This run uses the IHP SG13G2 PDK with a modified .lib file. The gates' delay, capacitance and power values were changed, so the results differ from those of the original IHP SG13G2. The other PDK files (.lef, .gds, wire RC) are unchanged.

**src/rtl/dcm_reset_sequencer.sv**
```systemverilog
// Bring-up sequencer for the board DCM and game core: pulses DCM reset, retries on
// missing lock, and holds the core in reset until lock has been stable long enough.
module dcm_reset_sequencer #(
    parameter int unsigned DCM_RST_CYCLES = 3,
    parameter int unsigned LOCK_TIMEOUT   = 65536,
    parameter int unsigned STABLE_CYCLES  = 1024,
    parameter int unsigned MAX_RETRIES    = 7
) (
    input  logic       CLK_32MHZ,
    input  logic       RESET_N,
    input  logic       CLK_LOCKED,
    output logic       DCM_RST,
    output logic       CORE_RESET,
    output logic       LOCK_FAIL,
    output logic [3:0] RETRY_COUNT,
    output logic [2:0] STATE
);

    localparam int unsigned MAX_A = (DCM_RST_CYCLES > LOCK_TIMEOUT) ? DCM_RST_CYCLES : LOCK_TIMEOUT;
    localparam int unsigned MAX_P = (MAX_A > STABLE_CYCLES) ? MAX_A : STABLE_CYCLES;
    localparam int unsigned CNT_W = (MAX_P > 1) ? $clog2(MAX_P) : 1;

    localparam logic [2:0] S_DCM_RESET = 3'd0;
    localparam logic [2:0] S_WAIT_LOCK = 3'd1;
    localparam logic [2:0] S_STABLE    = 3'd2;
    localparam logic [2:0] S_RUN       = 3'd3;
    localparam logic [2:0] S_FAIL      = 3'd4;

    localparam logic [CNT_W-1:0] DCM_LAST     = CNT_W'(DCM_RST_CYCLES - 1);
    localparam logic [CNT_W-1:0] TIMEOUT_LAST = CNT_W'(LOCK_TIMEOUT - 1);
    localparam logic [CNT_W-1:0] STABLE_LAST  = CNT_W'(STABLE_CYCLES - 1);
    localparam logic [3:0]       RETRY_LIMIT  = 4'(MAX_RETRIES);

    logic             sync_q;
    logic             locked_s;
    logic [CNT_W-1:0] cnt;
    logic [CNT_W-1:0] cnt_nxt;
    logic [2:0]       state_nxt;
    logic [3:0]       retry_nxt;

    // Two-flop synchronizer for the asynchronous DCM lock indication
    always_ff @(posedge CLK_32MHZ or negedge RESET_N) begin
        if (!RESET_N) begin
            sync_q   <= 1'b0;
            locked_s <= 1'b0;
        end else begin
            sync_q   <= CLK_LOCKED;
            locked_s <= sync_q;
        end
    end

    // State, shared counter, retry count and next-state-decoded outputs
    always_ff @(posedge CLK_32MHZ or negedge RESET_N) begin
        if (!RESET_N) begin
            STATE       <= S_DCM_RESET;
            cnt         <= '0;
            RETRY_COUNT <= 4'd0;
            DCM_RST     <= 1'b1;
            CORE_RESET  <= 1'b1;
            LOCK_FAIL   <= 1'b0;
        end else begin
            STATE       <= state_nxt;
            cnt         <= cnt_nxt;
            RETRY_COUNT <= retry_nxt;
            DCM_RST     <= (state_nxt == S_DCM_RESET);
            CORE_RESET  <= (state_nxt != S_RUN);
            LOCK_FAIL   <= (state_nxt == S_FAIL);
        end
    end

    // Next-state logic; lock takes priority over timeout, lock loss over release
    always_comb begin
        state_nxt = STATE;
        retry_nxt = RETRY_COUNT;
        cnt_nxt   = cnt;
        case (STATE)
            S_DCM_RESET: begin
                if (cnt == DCM_LAST) begin
                    state_nxt = S_WAIT_LOCK;
                end
            end
            S_WAIT_LOCK: begin
                if (locked_s) begin
                    state_nxt = S_STABLE;
                end else if (cnt == TIMEOUT_LAST) begin
                    if (RETRY_COUNT == RETRY_LIMIT) begin
                        state_nxt = S_FAIL;
                    end else begin
                        retry_nxt = RETRY_COUNT + 4'd1;
                        state_nxt = S_DCM_RESET;
                    end
                end
            end
            S_STABLE: begin
                if (!locked_s) begin
                    state_nxt = S_WAIT_LOCK;
                end else if (cnt == STABLE_LAST) begin
                    state_nxt = S_RUN;
                end
            end
            S_RUN: begin
                if (!locked_s) begin
                    state_nxt = S_DCM_RESET;
                    retry_nxt = 4'd0;
                end
            end
            S_FAIL: begin
                state_nxt = S_FAIL;
            end
            default: begin
                state_nxt = S_DCM_RESET;
                retry_nxt = 4'd0;
            end
        endcase

        if (state_nxt != STATE) begin
            cnt_nxt = '0;
        end else if ((STATE == S_RUN) || (STATE == S_FAIL)) begin
            cnt_nxt = cnt;
        end else begin
            cnt_nxt = cnt + CNT_W'(1);
        end
    end

endmodule

```
**config.mk**
```make
export PLATFORM = ihp-sg13g2
export DESIGN_NAME = dcm_reset_sequencer
export DESIGN_NICKNAME = d
export VERILOG_FILES = /design/src/rtl/dcm_reset_sequencer.sv
export SDC_FILE = /design/constraint.sdc
export NUM_CORES = 1
export LEC_CHECK = 0
export ABC_CLOCK_PERIOD_IN_PS = 1100
export BUFFER_PORTS_ARGS = -buffer_cell sg13g2_buf_4
export CORE_AREA = 25 25 98 101
export CTS_CLUSTER_SIZE = 6
export DETAILED_ROUTE_END_ITERATION = 16
export DIE_AREA = 0 0 123 126
export LIB_FILES = /design/modified/sg13g2_stdcell_typ_1p20V_25C.lib
export PLACE_DENSITY = 0.73
export SYNTH_ARGS = -nofsm -noshare
export SYNTH_HDL_FRONTEND = slang
export SYNTH_SLANG_ARGS = --single-unit
```
**constraint.sdc**
```tcl
create_clock -name CLK_32MHZ -period 1.1 [get_ports CLK_32MHZ]
set_input_delay 0.11 -clock CLK_32MHZ [delete_from_list [all_inputs] [get_ports CLK_32MHZ]]
set_output_delay 0.11 -clock CLK_32MHZ [all_outputs]
set_load 0.02 [all_outputs]
```
**ihp-sg13g2_excerpts/config.mk**
```make
# Excerpt of ihp-sg13g2/config.mk
# The design's config.mk overrides what is set with ?=.
export DONT_USE_CELLS += \
sg13g2_lgcp_1 \
sg13g2_sighold \
sg13g2_slgcp_1 \
sg13g2_dfrbp_2
export CORE_MARGIN ?= 17.5
export PLACE_DENSITY ?= 0.65
export MIN_ROUTING_LAYER    ?= Metal2
export MAX_ROUTING_LAYER    ?= Metal5
```
**ihp-sg13g2_excerpts/tech.lef**
```lef
# Excerpt of ihp-sg13g2/lef/sg13g2_tech.lef
LAYER Metal2
  TYPE ROUTING ;
  DIRECTION VERTICAL ;
  PITCH 0.48 ;
  WIDTH 0.20 ;
END Metal2
LAYER Metal3
  TYPE ROUTING ;
  DIRECTION HORIZONTAL ;
  PITCH 0.42 ;
  WIDTH 0.20 ;
END Metal3
LAYER Metal4
  TYPE ROUTING ;
  DIRECTION VERTICAL ;
  PITCH 0.48 ;
  WIDTH 0.20 ;
END Metal4
LAYER Metal5
  TYPE ROUTING ;
  DIRECTION HORIZONTAL ;
  PITCH 0.42 ;
  WIDTH 0.20 ;
END Metal5
# Excerpt of ihp-sg13g2/lef/sg13g2_stdcell.lef
SITE CoreSite
  CLASS CORE ;
  SIZE 0.48 BY 3.78 ;
END CoreSite
```
**ihp-sg13g2_excerpts/setRC.tcl**
```tcl
# Excerpt of ihp-sg13g2/setRC.tcl
# kohm/um and pF/um, for estimates until the routed wires are extracted.
set_layer_rc -layer Metal2 -resistance 2.53519E-03 -capacitance 1.69121E-04
set_layer_rc -layer Metal3 -resistance 1.54329E-03 -capacitance 1.82832E-04
set_layer_rc -layer Metal4 -resistance 6.31424E-04 -capacitance 1.66454E-04
set_layer_rc -layer Metal5 -resistance 6.84051E-04 -capacitance 8.57431E-05
set_wire_rc -signal -resistance 2.07259E-03 -capacitance 1.73072E-04
set_wire_rc -clock -resistance 2.48603E-03 -capacitance 1.44812E-04
```
**ihp-sg13g2_excerpts/modified/cells.lib**
```liberty
/* modified .lib: these are not the original PDK's values */
/* Excerpt of the modified library that the flow read. It holds, for a selection of cell families,
   the type with the most instances after synthesis of the first run. It also covers part of the
   worst setup path after layout of the first run. Delay tables are given for some arcs of that
   path, cut to the rows and columns near its slews and loads. Further tables are examples, with
   their first few index points only. Other cells, attributes and tables are omitted. */
/* /design/modified/sg13g2_stdcell_typ_1p20V_25C.lib (modified) */
library (sg13g2_stdcell_typ_1p20V_25C) {
  delay_model : table_lookup;
  capacitive_load_unit (1,pf);
  leakage_power_unit : "1pW";
  time_unit : "1ns";
  voltage_unit : "1V";
  nom_voltage : 1.2;
  power_lut_template (POWER_7x7ds1) {
    variable_1 : input_transition_time;
    variable_2 : total_output_net_capacitance;
  }
  lu_table_template (TIMING_DELAY_7x7ds1) {
    variable_1 : input_net_transition;
    variable_2 : total_output_net_capacitance;
  }
  power_lut_template (passive_POWER_7x1ds1) {
    variable_1 : input_transition_time;
  }
  cell (sg13g2_a21oi_1) {
    area : 9.072;
    cell_leakage_power : 77.8444;
    pin (Y) {
      direction : "output";
      function : "!((A1*A2)+B1)";
      max_capacitance : 0.3;
      timing () {
        related_pin : "A1";
        timing_sense : negative_unate;
        timing_type : combinational;
        cell_rise (TIMING_DELAY_7x7ds1) {
          index_1 ("0.0186, 0.0966");
          index_2 ("0.001, 0.0234, 0.039");
          values ( \
            "0.0370591, 0.141175, 0.212301", \
            "0.0573918, 0.166818, 0.238279" \
          );
        }
      }
    }
    pin (A1) {
      direction : "input";
      capacitance : 0.00220016;
    }
    pin (A2) {
      direction : "input";
      capacitance : 0.00222613;
    }
    pin (B1) {
      direction : "input";
      capacitance : 0.00210115;
    }
  }
  cell (sg13g2_and2_1) {
    area : 9.072;
    cell_leakage_power : 138.986;
    pin (X) {
      direction : "output";
      function : "(A*B)";
      max_capacitance : 0.3;
      timing () {
        related_pin : "A";
        timing_sense : positive_unate;
        timing_type : combinational;
        cell_rise (TIMING_DELAY_7x7ds1) {
          index_1 ("0.0186, 0.0966");
          index_2 ("0.001, 0.0234, 0.039");
          values ( \
            "0.0510491, 0.104013, 0.137664", \
            "0.0758351, 0.129549, 0.163141" \
          );
        }
      }
      internal_power () {
        related_pin : "B";
        rise_power (POWER_7x7ds1) {
          index_1 ("0.0186, 0.0966, 0.174");
          index_2 ("0.001, 0.0234, 0.039");
          values ( \
            "0.00723111, 0.00760355, 0.00760573", \
            "0.00700298, 0.00733637, 0.00742552", \
            "0.00696142, 0.00723933, 0.0072715" \
          );
        }
      }
    }
    pin (A) {
      direction : "input";
      capacitance : 0.00190692;
    }
    pin (B) {
      direction : "input";
      capacitance : 0.00190209;
    }
  }
  cell (sg13g2_buf_1) {
    area : 7.2576;
    pin (X) {
      direction : "output";
      function : "A";
      max_capacitance : 0.3;
      timing () {
        related_pin : "A";
        timing_sense : positive_unate;
        timing_type : combinational;
        cell_rise (TIMING_DELAY_7x7ds1) {
          index_1 ("0.0186, 0.0966, 0.174");
          index_2 ("0.001, 0.0234");
          values ( \
            "0.0511919, 0.118774", \
            "0.0854635, 0.153705", \
            "0.106902, 0.175902" \
          );
        }
      }
    }
    pin (A) {
      direction : "input";
      capacitance : 0.00224076;
    }
  }
  cell (sg13g2_buf_2) {
    area : 9.072;
    cell_leakage_power : 92.5879;
    pin (X) {
      direction : "output";
      function : "A";
      max_capacitance : 0.6;
    }
    pin (A) {
      direction : "input";
      capacitance : 0.00259307;
    }
  }
  cell (sg13g2_dfrbpq_1) {
    area : 48.9888;
    cell_leakage_power : 280.784;
    pin (Q) {
      direction : "output";
      function : "IQ";
      max_capacitance : 0.3;
      timing () {
        related_pin : "CLK";
        timing_sense : non_unate;
        timing_type : rising_edge;
        cell_rise (TIMING_DELAY_7x7ds1) {
          index_1 ("0.0186, 0.0966, 0.174");
          index_2 ("0.001, 0.0234");
          values ( \
            "0.156312, 0.221556", \
            "0.193883, 0.259702", \
            "0.219552, 0.28525" \
          );
        }
      }
    }
    pin (CLK) {
      direction : "input";
      capacitance : 0.00288047;
      internal_power () {
        rise_power (passive_POWER_7x1ds1) {
          index_1 ("0.0186, 0.0966");
          values ( \
            "0.00729089, 0.00703593" \
          );
        }
      }
    }
    pin (D) {
      direction : "input";
      capacitance : 0.0014764;
    }
    pin (RESET_B) {
      direction : "input";
      capacitance : 0.00529013;
    }
    ff (IQ,IQN) {
      clear : "RESET_B'";
      clocked_on : "CLK";
      next_state : "D";
    }
  }
  cell (sg13g2_inv_1) {
    area : 5.4432;
    cell_leakage_power : 29.6115;
    pin (Y) {
      direction : "output";
      function : "!(A)";
      max_capacitance : 0.3;
      timing () {
        related_pin : "A";
        timing_sense : negative_unate;
        timing_type : combinational;
        cell_rise (TIMING_DELAY_7x7ds1) {
          index_1 ("0.0186, 0.0966");
          index_2 ("0.001, 0.0234");
          values ( \
            "0.0255002, 0.105272", \
            "0.0493934, 0.15795" \
          );
        }
      }
    }
    pin (A) {
      direction : "input";
      capacitance : 0.00266673;
    }
  }
  cell (sg13g2_mux2_1) {
    area : 18.144;
    cell_leakage_power : 204.461;
    pin (X) {
      direction : "output";
      function : "(!S*A0)+(S*A1)";
      max_capacitance : 0.3;
      timing () {
        related_pin : "A0";
        timing_sense : positive_unate;
        timing_type : combinational;
        cell_rise (TIMING_DELAY_7x7ds1) {
          index_1 ("0.0186, 0.0966");
          index_2 ("0.001, 0.0234, 0.039");
          values ( \
            "0.0653205, 0.123709, 0.160411", \
            "0.0946831, 0.153347, 0.190128" \
          );
        }
      }
    }
    pin (A0) {
      direction : "input";
      capacitance : 0.00228005;
    }
    pin (A1) {
      direction : "input";
      capacitance : 0.00236538;
    }
    pin (S) {
      direction : "input";
      capacitance : 0.00414125;
    }
  }
  cell (sg13g2_nand3_1) {
    area : 9.072;
    pin (Y) {
      direction : "output";
      function : "!(A*B*C)";
      max_capacitance : 0.3;
      timing () {
        related_pin : "C";
        timing_sense : negative_unate;
        timing_type : combinational;
        cell_fall (TIMING_DELAY_7x7ds1) {
          index_1 ("0.0186, 0.0966, 0.174");
          index_2 ("0.001, 0.0234");
          values ( \
            "0.0657238, 0.22139", \
            "0.0953268, 0.257327", \
            "0.114872, 0.28771" \
          );
        }
      }
    }
    pin (A) {
      direction : "input";
      capacitance : 0.00213103;
    }
    pin (B) {
      direction : "input";
      capacitance : 0.00222702;
    }
    pin (C) {
      direction : "input";
      capacitance : 0.00220459;
    }
  }
  cell (sg13g2_nand4_1) {
    area : 10.8864;
    cell_leakage_power : 67.7631;
    pin (Y) {
      direction : "output";
      function : "!(A*B*C*D)";
      max_capacitance : 0.3;
      timing () {
        related_pin : "A";
        timing_sense : negative_unate;
        timing_type : combinational;
        cell_fall (TIMING_DELAY_7x7ds1) {
          index_1 ("0.0186, 0.0966");
          index_2 ("0.001, 0.0234, 0.039");
          values ( \
            "0.0657135, 0.271641, 0.412522", \
            "0.0957764, 0.309926, 0.451335" \
          );
        }
      }
      timing () {
        related_pin : "C";
        timing_sense : negative_unate;
        timing_type : combinational;
        cell_rise (TIMING_DELAY_7x7ds1) {
          index_1 ("0.0186, 0.0966, 0.174");
          index_2 ("0.001, 0.0234, 0.039");
          values ( \
            "0.0384291, 0.112555, 0.162669", \
            "0.0743935, 0.162831, 0.213961", \
            "0.0952317, 0.203974, 0.259941" \
          );
        }
      }
    }
    pin (A) {
      direction : "input";
      capacitance : 0.00212456;
    }
    pin (B) {
      direction : "input";
      capacitance : 0.00222765;
    }
    pin (C) {
      direction : "input";
      capacitance : 0.00224151;
    }
    pin (D) {
      direction : "input";
      capacitance : 0.00221951;
    }
  }
  cell (sg13g2_nor2_1) {
    area : 7.2576;
    cell_leakage_power : 51.4126;
    pin (Y) {
      direction : "output";
      function : "!(A+B)";
      max_capacitance : 0.3;
    }
    pin (A) {
      direction : "input";
      capacitance : 0.00246295;
    }
    pin (B) {
      direction : "input";
      capacitance : 0.00236444;
    }
  }
  cell (sg13g2_nor4_2) {
    area : 21.7728;
    pin (Y) {
      direction : "output";
      function : "!(A+B+C+D)";
      max_capacitance : 0.6;
      timing () {
        related_pin : "B";
        timing_sense : negative_unate;
        timing_type : combinational;
        cell_rise (TIMING_DELAY_7x7ds1) {
          index_1 ("0.0966, 0.174, 0.3294");
          index_2 ("0.001, 0.0468");
          values ( \
            "0.143631, 0.44462", \
            "0.16163, 0.467765", \
            "0.186428, 0.511654" \
          );
        }
      }
    }
    pin (A) {
      direction : "input";
      capacitance : 0.00466469;
    }
    pin (B) {
      direction : "input";
      capacitance : 0.0046309;
    }
    pin (C) {
      direction : "input";
      capacitance : 0.00459437;
    }
    pin (D) {
      direction : "input";
      capacitance : 0.00448252;
    }
  }
  cell (sg13g2_o21ai_1) {
    area : 9.072;
    cell_leakage_power : 68.3856;
    pin (Y) {
      direction : "output";
      function : "!((A1+A2)*B1)";
      max_capacitance : 0.3;
      timing () {
        related_pin : "A1";
        timing_sense : negative_unate;
        timing_type : combinational;
        cell_rise (TIMING_DELAY_7x7ds1) {
          index_1 ("0.0186, 0.0966");
          index_2 ("0.001, 0.0234, 0.039");
          values ( \
            "0.0735256, 0.24599, 0.364082", \
            "0.104883, 0.281635, 0.400039" \
          );
        }
      }
    }
    pin (A1) {
      direction : "input";
      capacitance : 0.00236009;
    }
    pin (A2) {
      direction : "input";
      capacitance : 0.00233842;
    }
    pin (B1) {
      direction : "input";
      capacitance : 0.00224674;
    }
  }
  cell (sg13g2_or4_1) {
    area : 14.5152;
    cell_leakage_power : 79.4298;
    pin (X) {
      direction : "output";
      function : "(A+B+C+D)";
      max_capacitance : 0.3;
      timing () {
        related_pin : "A";
        timing_sense : positive_unate;
        timing_type : combinational;
        cell_rise (TIMING_DELAY_7x7ds1) {
          index_1 ("0.0186, 0.0966");
          index_2 ("0.001, 0.0234");
          values ( \
            "0.052689, 0.107009", \
            "0.0862914, 0.140492" \
          );
        }
      }
    }
    pin (A) {
      direction : "input";
      capacitance : 0.00207028;
    }
    pin (B) {
      direction : "input";
      capacitance : 0.00199772;
    }
    pin (C) {
      direction : "input";
      capacitance : 0.00197151;
    }
    pin (D) {
      direction : "input";
      capacitance : 0.00190583;
    }
  }
  cell (sg13g2_xnor2_1) {
    area : 14.5152;
    cell_leakage_power : 89.5928;
    pin (Y) {
      direction : "output";
      function : "!(A^B)";
      max_capacitance : 0.3;
      timing () {
        related_pin : "A";
        timing_sense : non_unate;
        timing_type : combinational;
        cell_rise (TIMING_DELAY_7x7ds1) {
          index_1 ("0.0186, 0.0966");
          index_2 ("0.001, 0.0234");
          values ( \
            "0.0435169, 0.149132", \
            "0.0655502, 0.174866" \
          );
        }
      }
      internal_power () {
        related_pin : "B";
        rise_power (POWER_7x7ds1) {
          index_1 ("0.0186, 0.0966");
          index_2 ("0.001, 0.0234");
          values ( \
            "0.00612509, 0.00609963", \
            "0.00586545, 0.00598684" \
          );
        }
      }
    }
    pin (A) {
      direction : "input";
      capacitance : 0.00601532;
    }
    pin (B) {
      direction : "input";
      capacitance : 0.00544449;
    }
  }
}
```
# results with the modified .lib
Yosys cells after proc, flatten, opt, wreduce, memory -nomap -nowiden
Index checks and enable logic that the tools add are counted.
{"block": "classes", "reduce_logical": 5, "n_mux": 15, "n_addsub": 2, "eq_ne": 16, "bitwise": 1}
{"op": "16-bit two-way mux", "count": 2}
{"op": "3-bit two-way mux", "count": 7}
{"op": "16-bit by 1-bit adder with 16-bit output, second input constant", "count": 1}
{"op": "16-bit by 10-bit equality test with 1-bit output, second input constant", "count": 1}
{"op": "16-bit equality test, second input constant", "count": 1}
{"op": "16-bit by 2-bit equality test with 1-bit output, second input constant", "count": 1}
{"op": "4-bit two-way mux", "count": 4}
{"op": "3-bit one-hot mux with 5 select lines", "count": 1}
{"op": "4-bit one-hot mux with 3 select lines", "count": 1}
{"op": "2-bit != test, second input constant", "count": 5}
{"op": "3-bit by 2-bit equality test with 1-bit output, second input constant", "count": 2}
{"op": "3-bit equality test, second input constant", "count": 2}
{"op": "3-bit logical NOT", "count": 2}
{"op": "5-bit AND reduction", "count": 1}
{"op": "4-bit by 1-bit adder with 4-bit output, second input constant", "count": 1}
{"op": "4-bit by 3-bit equality test with 1-bit output, second input constant", "count": 1}
{"op": "3-bit by 1-bit equality test with 1-bit output, second input constant", "count": 1}
{"op": "3-bit by 2-bit != test with 1-bit output, second input constant", "count": 1}
{"op": "3-bit != test", "count": 1}
{"op": "3-bit OR reduction", "count": 1}
{"op": "1-bit logical OR", "count": 1}
{"op": "1-bit inverter", "count": 1}
{"block": "totals", "out_inout_bits": 10, "inputBits": 3, "register_bits": 28}

Depth between registers and ports, before layout
Gate-level depths: netlist of the first run.
{"block": "depth", "ltp_word": 7, "depth_mapped": 8, "depth_no_buf": 5}

Least setup slack after synthesis of the first run
Ideal clock, no wire load.
{"block": "synth_path", "path_type": "register to register", "from": "register, netlist name LOCK_FAIL", "to": "register cnt[14]", "n_path_buf": 3, "slack_ns": 0.026, "t_required_ns": 0.986, "path_stages_with_launch": 9, "arrival_ns": 0.959, "setup_ns": 0.114, "path_cell_list": "dfrbpq_1 -> buf_2 -> nand2b_1 -> nor2_1 -> o21ai_1 -> a221oi_1 -> buf_4 -> buf_8 -> and2_1"}
{"element": "to (signal assigned)", "line": "63", "source": "cnt <= cnt_nxt;"}
{"element": "to (decl)", "line": "36", "source": "logic [CNT_W-1:0] cnt;"}

Worst setup path in the final report of the first run
{"block": "layout_path", "from": "register cnt[9]", "to": "register DCM_RST"}
{"block": "layout_via", "elab_chain_len": 5, "elab_cells_between_ends": 10, "cone_classes": "eq/ne: 3; mux: 6; reduce/logical: 1"}
{"element": "16-bit by 10-bit equality test with 1-bit output / 16-bit equality test (equally long branches)", "line": "97, 85"}
{"element": "3-bit two-way mux (on tied branches)", "line": "97, 85"}
{"element": "3-bit two-way mux (on tied branches)", "line": "95, 83"}
{"element": "3-bit one-hot mux with 5 select lines (*)", "line": "76", "source": "case (STATE)"}
{"element": "3-bit logical NOT (*)", "line": "65", "source": "DCM_RST <= (state_nxt == S_DCM_RESET);"}
{"element": "to (signal assigned)", "line": "65"}
{"element": "to (decl)", "line": "12", "source": "output logic DCM_RST,"}
Mark *: on every way between the ends. The rest lies on a longest branch, timed or not.
A chain may end at the register's enable or synchronous reset.

The excerpt's cells in the synthesized netlist of the first run
{"cell_type": "dfrbpq_1", "count": 27, "total_area_um2": 1322.7}
{"cell_type": "and2_1", "count": 16, "total_area_um2": 145.2}
{"cell_type": "xnor2_1", "count": 12, "total_area_um2": 174.2}
{"cell_type": "nand4_1", "count": 12, "total_area_um2": 130.6}
{"cell_type": "nor2_1", "count": 12, "total_area_um2": 87.1}
{"cell_type": "nand3_1", "count": 11, "total_area_um2": 99.8}
{"cell_type": "inv_1", "count": 11, "total_area_um2": 59.9}
{"cell_type": "a21oi_1", "count": 7, "total_area_um2": 63.5}
{"cell_type": "o21ai_1", "count": 5, "total_area_um2": 45.4}
{"cell_type": "buf_2", "count": 3, "total_area_um2": 27.2}
{"cell_type": "or4_1", "count": 2, "total_area_um2": 29.0}
{"cell_type": "nor4_2", "count": 1, "total_area_um2": 21.8}
{"cell_type": "mux2_1", "count": 1, "total_area_um2": 18.1}
{"cell_type": "buf_1", "count": 1, "total_area_um2": 7.3}
{"cell_type": "types not in the excerpt (13)", "count": 36, "total_area_um2": 391.8}
{"cell_type": "total", "count": 157, "total_area_um2": 2623.5}

Cell delays on the worst setup path of the routed design of the first run
Extracted parasitics: loads include the wires, and delays are computed at the effective capacitance, not at the whole load.
{"block": "layout_path_start", "path_type": "register to register", "launch_clk_at_ns": 0.1996}
{"cell_type": "dfrbpq_1", "arc": "CLK -> Q", "edges": "rise -> rise", "input_wire_delay_ns": 0.0000, "input_transition_ns": 0.0506, "load_pF": 0.0067, "cell_delay_ns": 0.1884}
{"cell_type": "nand3_1", "arc": "C -> Y", "edges": "rise -> fall", "input_wire_delay_ns": 0.0001, "input_transition_ns": 0.0377, "load_pF": 0.0168, "cell_delay_ns": 0.1836}
{"cell_type": "nor4_2", "arc": "B -> Y", "edges": "fall -> rise", "input_wire_delay_ns": 0.0001, "input_transition_ns": 0.1808, "load_pF": 0.0097, "cell_delay_ns": 0.2208}
{"cell_type": "buf_2", "arc": "A -> X", "edges": "rise -> rise", "input_wire_delay_ns": 0.0001, "input_transition_ns": 0.1717, "load_pF": 0.0188, "cell_delay_ns": 0.1495}
{"cell_type": "buf_1", "arc": "A -> X", "edges": "rise -> rise", "input_wire_delay_ns": 0.0002, "input_transition_ns": 0.0546, "load_pF": 0.0043, "cell_delay_ns": 0.0770}
{"cell_type": "nand4_1", "arc": "A -> Y", "edges": "rise -> fall", "input_wire_delay_ns": 0.0000, "input_transition_ns": 0.0293, "load_pF": 0.0067, "cell_delay_ns": 0.1223}
{"cell_type": "nand4_1", "arc": "C -> Y", "edges": "fall -> rise", "input_wire_delay_ns": 0.0001, "input_transition_ns": 0.1318, "load_pF": 0.0048, "cell_delay_ns": 0.1005}
{"block": "layout_path_end", "arrival_ns": 1.2423, "t_required_ns": 1.1745, "slack_ns": -0.0679}

# results with the modified .lib
==> results.json, run 1 <==
{
  "post_drt_wl_per_cell_um": 22.1,
  "detail-route-antenna-nets": 0,
  "fanout_violations": 0,
  "hold_slack_ns": 0.135,
  "cts_buffer_depth": 2,
  "dr_vias_cell": 6.18,
  "synth_cell_type_count": 27,
  "fin_worst_skew_ns": 0.00579,
  "cp_data_required_time_ns": 1.17,
  "synth.top_cell.area_share_pct": 50.4,
  "max_slew_margin_pct": 90.3,
  "total_leakage_power_uw": 0.119,
  "cts.clk_slew.worst_paths_ns": 0.05,
  "area_growth_syn_to_layout_pct": 26.0,
  "start_util_pct": 50.4,
  "outcome": "finished, violations left",
  "final_max_slew_viol_count": 0,
  "final.period_utilization_pct": 106,
  "synth.net_count": 160,
  "slowest_stage": "nor4_2",
  "synth.largest_area_cell": "dfrbpq_1",
  "grt_max_degree": 9,
  "drt_pass1_iterations": 4,
  "hp-class": "in -> async",
  "placer_s_final_routability_congestion_estimate": 0.478,
  "timing.rr.start": "cnt[9]$_DFFE_PN0P_",
  "antennaDiodeCount": 0,
  "seq_area_frac_synth_pct": 50.4,
  "finalHoldViolations": 0,
  "post_layout_util_pct": 63.5,
  "antenna_found_initial": 0,
  "most_frequent_cell_on_the_critical_path": "nand4_1",
  "drc": 0,
  "grt_pass1_vias": 1264,
  "ff2ff_path_depth": 6,
  "detailedPlacementHpwl_mm": 3.67,
  "detailroute.via_count": 1373,
  "r2r_slack_ns": -0.07,
  "crit_path_start_kind": "flip-flop",
  "rsz0062_at_grt": "yes",
  "place.port_buffers": 12,
  "postSynthRegisterBits": 27,
  "p_per_area_mw_per_mm2": 590,
  "synth_most_common_cell": "dfrbpq_1",
  "finalSetupViolCount": 21,
  "sequence_of_cells_on_the_critical_path": "nand3_1 > nor4_2 > buf_2 > buf_1 > nand4_1 > nand4_1",
  "grtUsageTotal_pct": 4.41,
  "insertion_delay_of_the_later_clocked_pin_in_the_worst_skew_pair_ns": 0.20,
  "taps": 0,
  "largest_voltage_drop_on_the_vdd_net_uv": 6560,
  "tritoncts": "done",
  "floorplan.die_area_sq_mm": 0.0155,
  "tns_ns": -0.887,
  "synth.area.top_cells": "dfrbpq_1 (50%), xnor2_1 (6.6%), and2_1 (5.5%)",
  "synth_cells": 157,
  "timing.rr.end": "DCM_RST$_DFF_PN1_",
  "cts_made_buffers": 5,
  "postRouteWirelength_mm": 4.91,
  "cap_violations": 0,
  "avgSynthCellArea_sq_um": 16.7,
  "ys_dominant_reg_cell": "dfrbpq_1",
  "worst-endpoint-arrival_ns": 1.24,
  "cts-root-buf": "buf_4",
  "layout-drive-gt1-share_pct": 20.3,
  "rows": 19,
  "grt_pass1_wl_mm": 7.80,
  "dieHeight_um": 126,
  "crit_fanout": 5,
  "gr-total-overflow": 0,
  "timing.critical_path.to_type": "flip-flop",
  "timing_worst_slew_pin_value_ns": 0.243,
  "largest_stage_delay_worst_path_ns": 0.22,
  "num-nets-final": 226,
  "io-pin-count": 13,
  "finish.instance_area_sq_mm": 0.00331,
  "synth.yosys.warnings": 1,
  "drt-initial-drc-count": 73,
  "yosys-top-cells-count": "dfrbpq_1 (27), and2_1 (16), nand4_1 (12), nor2_1 (12), xnor2_1 (12)",
  "final.fill_count": 266,
  "cts.htree.levels": 2,
  "path_class": "reg -> reg",
  "width_of_the_die_um": 123,
  "floorplan.core_area_sq_mm": 0.00521,
  "cts.sink_count": 27,
  "failed_checks": "setup timing",
  "setup_slack_ns": -0.0679,
  "post_dp_cell_area_sq_mm": 0.00304,
  "totalPowerFinal_uw": 1950,
  "synth_area_sq_mm": 0.00262,
  "layout_min_cycle_time_ns": 1.17,
  "clock.fmax_mhz": 856
}
==> cell families (layout without fill, tap and decap cells) <==
| family | count (synthesis) | count (layout) | synth area share [%] |
|---|---|---|---|
| compound gates | 17 | 17 | 6.64 |
| xor+xnor | 16 | 16 | 8.85 |
| buf+inv | 17 | 82 | 5.05 |
| flops | 27 | 27 | 50.4 |
| mux | 1 | 1 | 0.692 |
| simple gates | 79 | 79 | 28.4 |
==> per-layer routing <==
layer	GRT usage, %	vias up	part of all wire (%)	wire (um)
Metal5	0	-	0.26	13
Metal4	0	4	6.4	313
Metal3	5.91	73	38	1860
Metal2	12.6	604	55	2720
Metal1	-	692	-	-
==> power breakdown <==
part	switching [uW]	total, uW	internal [uW]
Combinational	355	609	255
Clock	203	320	117
Sequential	46.3	1020	975
==> how the worst max path moves through the flow <==
stage / start / end / cells past startpoint
6_report: cnt[9]$_DFFE_PN0P_ / DCM_RST$_DFF_PN1_ / 6
5_1_grt: cnt[9]$_DFFE_PN0P_ / DCM_RST$_DFF_PN1_ / 6
4_1_cts: cnt[5]$_DFFE_PN0P_ / DCM_RST$_DFF_PN1_ / 6
3_5_place_dp: cnt[9]$_DFFE_PN0P_ / DCM_RST$_DFF_PN1_ / 5
3_3_place_gp: cnt[9]$_DFFE_PN0P_ / cnt[14]$_DFFE_PN0P_ / 5
2_1_floorplan: LOCK_FAIL$_DFF_PN0_ / cnt[14]$_DFFE_PN0P_ / 8
==> what timing repair did <==
item / in CTS / in global routing
pin swaps: 16 / 12
cloned: 0 / 0
endpoints found under the hold margin: 1 / 0
hold buffers: 1 / 0
resized for setup: 7 / 11
endpoints found under the setup margin: 21 / 23
setup buffers: 12 / 4
==> critical path, delay by kind of cell (launching register included) <==
| kind | cells | cell delay [ns] |
|---|---|---|
| flops | 1 | 0.19 |
| simple gates | 4 | 0.62 |
| buf+inv | 2 | 0.23 |
==> cell type report <==
class                           instances  area (sq um)  area share, %
Sequential cell                        27          1340           40.4
Clock buffer                            5          72.6           2.20
Timing Repair Buffer                   65           617           18.7
Clock inverter                          1          5.44          0.165
Multi-Input combinational cell        113          1220           36.8
Inverter                               11          59.9           1.81
==> through the flow <==
stage | setup WS (ns) | instances
finish | -0.0679 | 222
floorplan | 0.0261 | 157
detailed placement | -0.0854 | 201
CTS | -0.0654 | 218
global route | -0.142 | 222
global placement | -0.0360 | 201
==> flip-flops by register name, indices dropped and copies added (netlist names) <==
register / count
LOCK_FAIL: 1
sync_q: 1
CORE_RESET: 1
DCM_RST: 1
cnt: 16
STATE: 2
RETRY_COUNT: 4
locked_s: 1
==> placed cells by master, fill, tap and decap left out <==
cell | synthesis | routed
a21oi_2 | 0 | 4
buf_2 | 3 | 10
a22oi_1 | 2 | 2
nor3_1 | 1 | 1
buf_1 | 1 | 39
dfrbpq_2 | 0 | 7
a21oi_1 | 7 | 3
and3_1 | 2 | 2
nor4_1 | 3 | 1
mux2_1 | 1 | 1
and2_1 | 16 | 16
and4_1 | 1 | 1
nor2_1 | 12 | 11
nor2_2 | 0 | 1
xnor2_1 | 12 | 12
a221oi_1 | 3 | 3
inv_1 | 11 | 12
nand2_1 | 8 | 8
nand2b_1 | 4 | 4
or4_1 | 2 | 2
buf_4 | 1 | 19
nor4_2 | 1 | 3
xor2_1 | 4 | 4
nand4_1 | 12 | 12
nand3_1 | 11 | 11
o21ai_1 | 5 | 5
nor2b_1 | 5 | 5
buf_8 | 1 | 1
dlygate4sd3_1 | 0 | 1
or2_1 | 1 | 1
dfrbpq_1 | 27 | 20
Power figures use the tool's default switching activity.
==> run 2, diff against run 1 <==
==> config.mk (replaced) <==
export PLATFORM = ihp-sg13g2
export DESIGN_NAME = dcm_reset_sequencer
export DESIGN_NICKNAME = d
export VERILOG_FILES = /design/src/rtl/dcm_reset_sequencer.sv
export SDC_FILE = /design/constraint.sdc
export NUM_CORES = 1
export LEC_CHECK = 0
export ABC_CLOCK_PERIOD_IN_PS = 1300
export BUFFER_PORTS_ARGS = -buffer_cell sg13g2_buf_4
export CORE_AREA = 25 25 94 97
export CTS_CLUSTER_SIZE = 6
export DETAILED_ROUTE_END_ITERATION = 16
export DIE_AREA = 0 0 119 122
export LIB_FILES = /design/modified/sg13g2_stdcell_typ_1p20V_25C.lib
export PLACE_DENSITY = 0.78
export SYNTH_ARGS = -nofsm -noshare
export SYNTH_HDL_FRONTEND = slang
export SYNTH_SLANG_ARGS = --single-unit
==> constraint.sdc (replaced) <==
create_clock -name CLK_32MHZ -period 1.3 [get_ports CLK_32MHZ]
set_input_delay 0.13 -clock CLK_32MHZ [delete_from_list [all_inputs] [get_ports CLK_32MHZ]]
set_output_delay 0.13 -clock CLK_32MHZ [all_outputs]
set_load 0.02 [all_outputs]
# results with the modified .lib
==> run 2 against run 1 <==
Effect of this change:
- the run now ends clean
- final area shrank 10%
- via count is 12% lower
- worst hold slack got worse by 0.025 ns
- sequential cell count unchanged
- combinational power is 32% lower
- clock power fell by 31%
- wire length down 14%
- die area decreased by 6.3%
- largest power group unchanged
- highest routed layer is now Metal4
==> results.json, run 2 (synthesis results as in run 1) <==
{
  "sequence_of_cells_on_the_critical_path": "nand3_1 > buf_1 > nor4_2 > buf_2 > nand4_1 > xnor2_1 > and2_1",
  "dieHeight_um": 122,
  "final.period_utilization_pct": 95.4,
  "taps": 0,
  "setup_slack_ns": 0.0594,
  "num-nets-final": 196,
  "floorplan.core_area_sq_mm": 0.00464,
  "floorplan.die_area_sq_mm": 0.0145,
  "timing_worst_slew_pin_value_ns": 0.249,
  "antennaDiodeCount": 0,
  "dr_vias_cell": 6.28,
  "regMostFlops": "cnt",
  "r2r_slack_ns": 0.06,
  "crit_path_start_kind": "flip-flop",
  "fanout_violations": 0,
  "final_max_slew_viol_count": 0,
  "grt_pass1_vias": 1143,
  "grtUsageTotal_pct": 4.18,
  "p_per_area_mw_per_mm2": 507,
  "detailroute.via_count": 1206,
  "timing.critical_path.to_type": "flip-flop",
  "antenna_found_initial": 0,
  "width_of_the_die_um": 119,
  "drc": 0,
  "mostFrequentLayoutCell": "dfrbpq_1",
  "cts.sink_count": 27,
  "place.port_buffers": 12,
  "layout-drive-gt1-share_pct": 14.1,
  "finalSetupViolCount": 0,
  "post_drt_wl_per_cell_um": 22.1,
  "drt-initial-drc-count": 74,
  "post_dp_cell_area_sq_mm": 0.00281,
  "detail-route-antenna-nets": 0,
  "postRouteWirelength_mm": 4.24,
  "drt_pass1_iterations": 6,
  "grt_max_degree": 9,
  "crit_fanout": 6,
  "start_util_pct": 56.6,
  "cp_data_required_time_ns": 1.40,
  "finalHoldViolations": 0,
  "place_worst_setup_slack_ns": 0.0380,
  "outcome": "completed",
  "cts-root-buf": "buf_2",
  "cts.htree.levels": 2,
  "reg.largest.list": "cnt (16), RETRY_COUNT (4), STATE (2)",
  "slowest_stage": "dfrbpq_1",
  "largest_voltage_drop_on_the_vdd_net_uv": 2480,
  "placer_s_final_routability_congestion_estimate": 0.497,
  "io-pin-count": 13,
  "tns_ns": 0,
  "finish.instance_area_sq_mm": 0.00297,
  "mostFrequentLayoutCells": "dfrbpq_1 (25), and2_1 (16), buf_1 (16)",
  "post_layout_util_pct": 64.1,
  "insertion_delay_of_the_later_clocked_pin_in_the_worst_skew_pair_ns": 0.21,
  "gr-total-overflow": 0,
  "tritoncts": "done",
  "detailedPlacementHpwl_mm": 3.16,
  "total_leakage_power_uw": 0.104,
  "area_growth_syn_to_layout_pct": 13.3,
  "largest_stage_delay_worst_path_ns": 0.24,
  "hp-class": "in -> async",
  "grt_pass1_wl_mm": 6.66,
  "max_slew_margin_pct": 90.1,
  "clock.fmax_mhz": 806,
  "cts_made_buffers": 5,
  "rows": 18,
  "totalPowerFinal_uw": 1510,
  "cap_violations": 0,
  "path_class": "reg -> reg",
  "worst-endpoint-arrival_ns": 1.34,
  "layout_min_cycle_time_ns": 1.24,
  "fin_worst_skew_ns": 0.0145,
  "cts.clk_slew.worst_paths_ns": 0.08,
  "largest_reg_flops": 16,
  "cts_buffer_depth": 2
}
## run 2: changes by cell type in the layout (fill, tap and decap cells not counted), moves of 2 or more
cell,previous run,this run
buf_4,19,12
a21oi_2,4,0
buf_1,39,16
nor4_2,3,1
dfrbpq_2,7,2
a21oi_1,3,7
nor4_1,1,3
dfrbpq_1,20,25
## run 2: cell type report
| class | instances | area (sq um) |
|---|---|---|
| sequential | 27 | 1330 |
| timing repair buffer | 35 | 361 |
| inverter | 11 | 59.9 |
| fill | 230 | 1670 |
| clock buffer | 5 | 45.4 |
| multi-input combinational | 113 | 1170 |
| clock inverter | 1 | 5.44 |
## run 2: where the power goes
group          total, uW  switching, uW  internal [uW]
combinational        413            241            172
clock                220            165           54.8
sequential           874           56.9            817
## run 2: path summary, 6_finish.rpt
| path | cells after the start | startpoint | endpoint |
|---|---|---|---|
| max in group asynchronous | 2 | RESET_N | STATE[1]$_DFF_PN0_ |
| min reg2reg | 0 | sync_q$_DFF_PN0_ | locked_s$_DFF_PN0_ |
| min in group CLK_32MHZ | 0 | sync_q$_DFF_PN0_ | locked_s$_DFF_PN0_ |
| max | 7 | cnt[7]$_DFFE_PN0P_ | cnt[14]$_DFFE_PN0P_ |
| max reg2reg | 7 | cnt[7]$_DFFE_PN0P_ | cnt[14]$_DFFE_PN0P_ |
| min | 1 | RESET_N | cnt[0]$_DFFE_PN0P_ |
## run 2: timing repair
action | in CTS | in global routing
hold endpoints to repair | 1 | 0
hold buffers | 1 | 0
setup endpoints to repair | 1 | 18
setup buffers | 2 | 8
resized for setup | 0 | 5
pin swaps | 1 | 6
## run 2: through the flow
step | hold slack (ns) | cells
3_3_place_gp | 0.188 | 175
3_5_place_dp | 0.192 | 175
2_1_floorplan | 0.162 | 157
5_1_grt | 0.0772 | 192
4_1_cts | 0.0990 | 184
6_report | 0.110 | 192
## run 2: layer usage
metal	vias up	wire length (um)	track usage [%]	share of wire [%]
Metal1	634	-	-	-
Metal2	540	2210	10.9	52
Metal3	32	1870	6.46	44
Metal4	0	153	0	3.6
Metal5	-	0	0	0
## run 2: worst max-delay path, delay by kind of cell, from the launching register on
family	cells	cell delay [ns]
simple gates	4	0.54
xor+xnor	1	0.08
flops	1	0.24
buf+inv	2	0.27
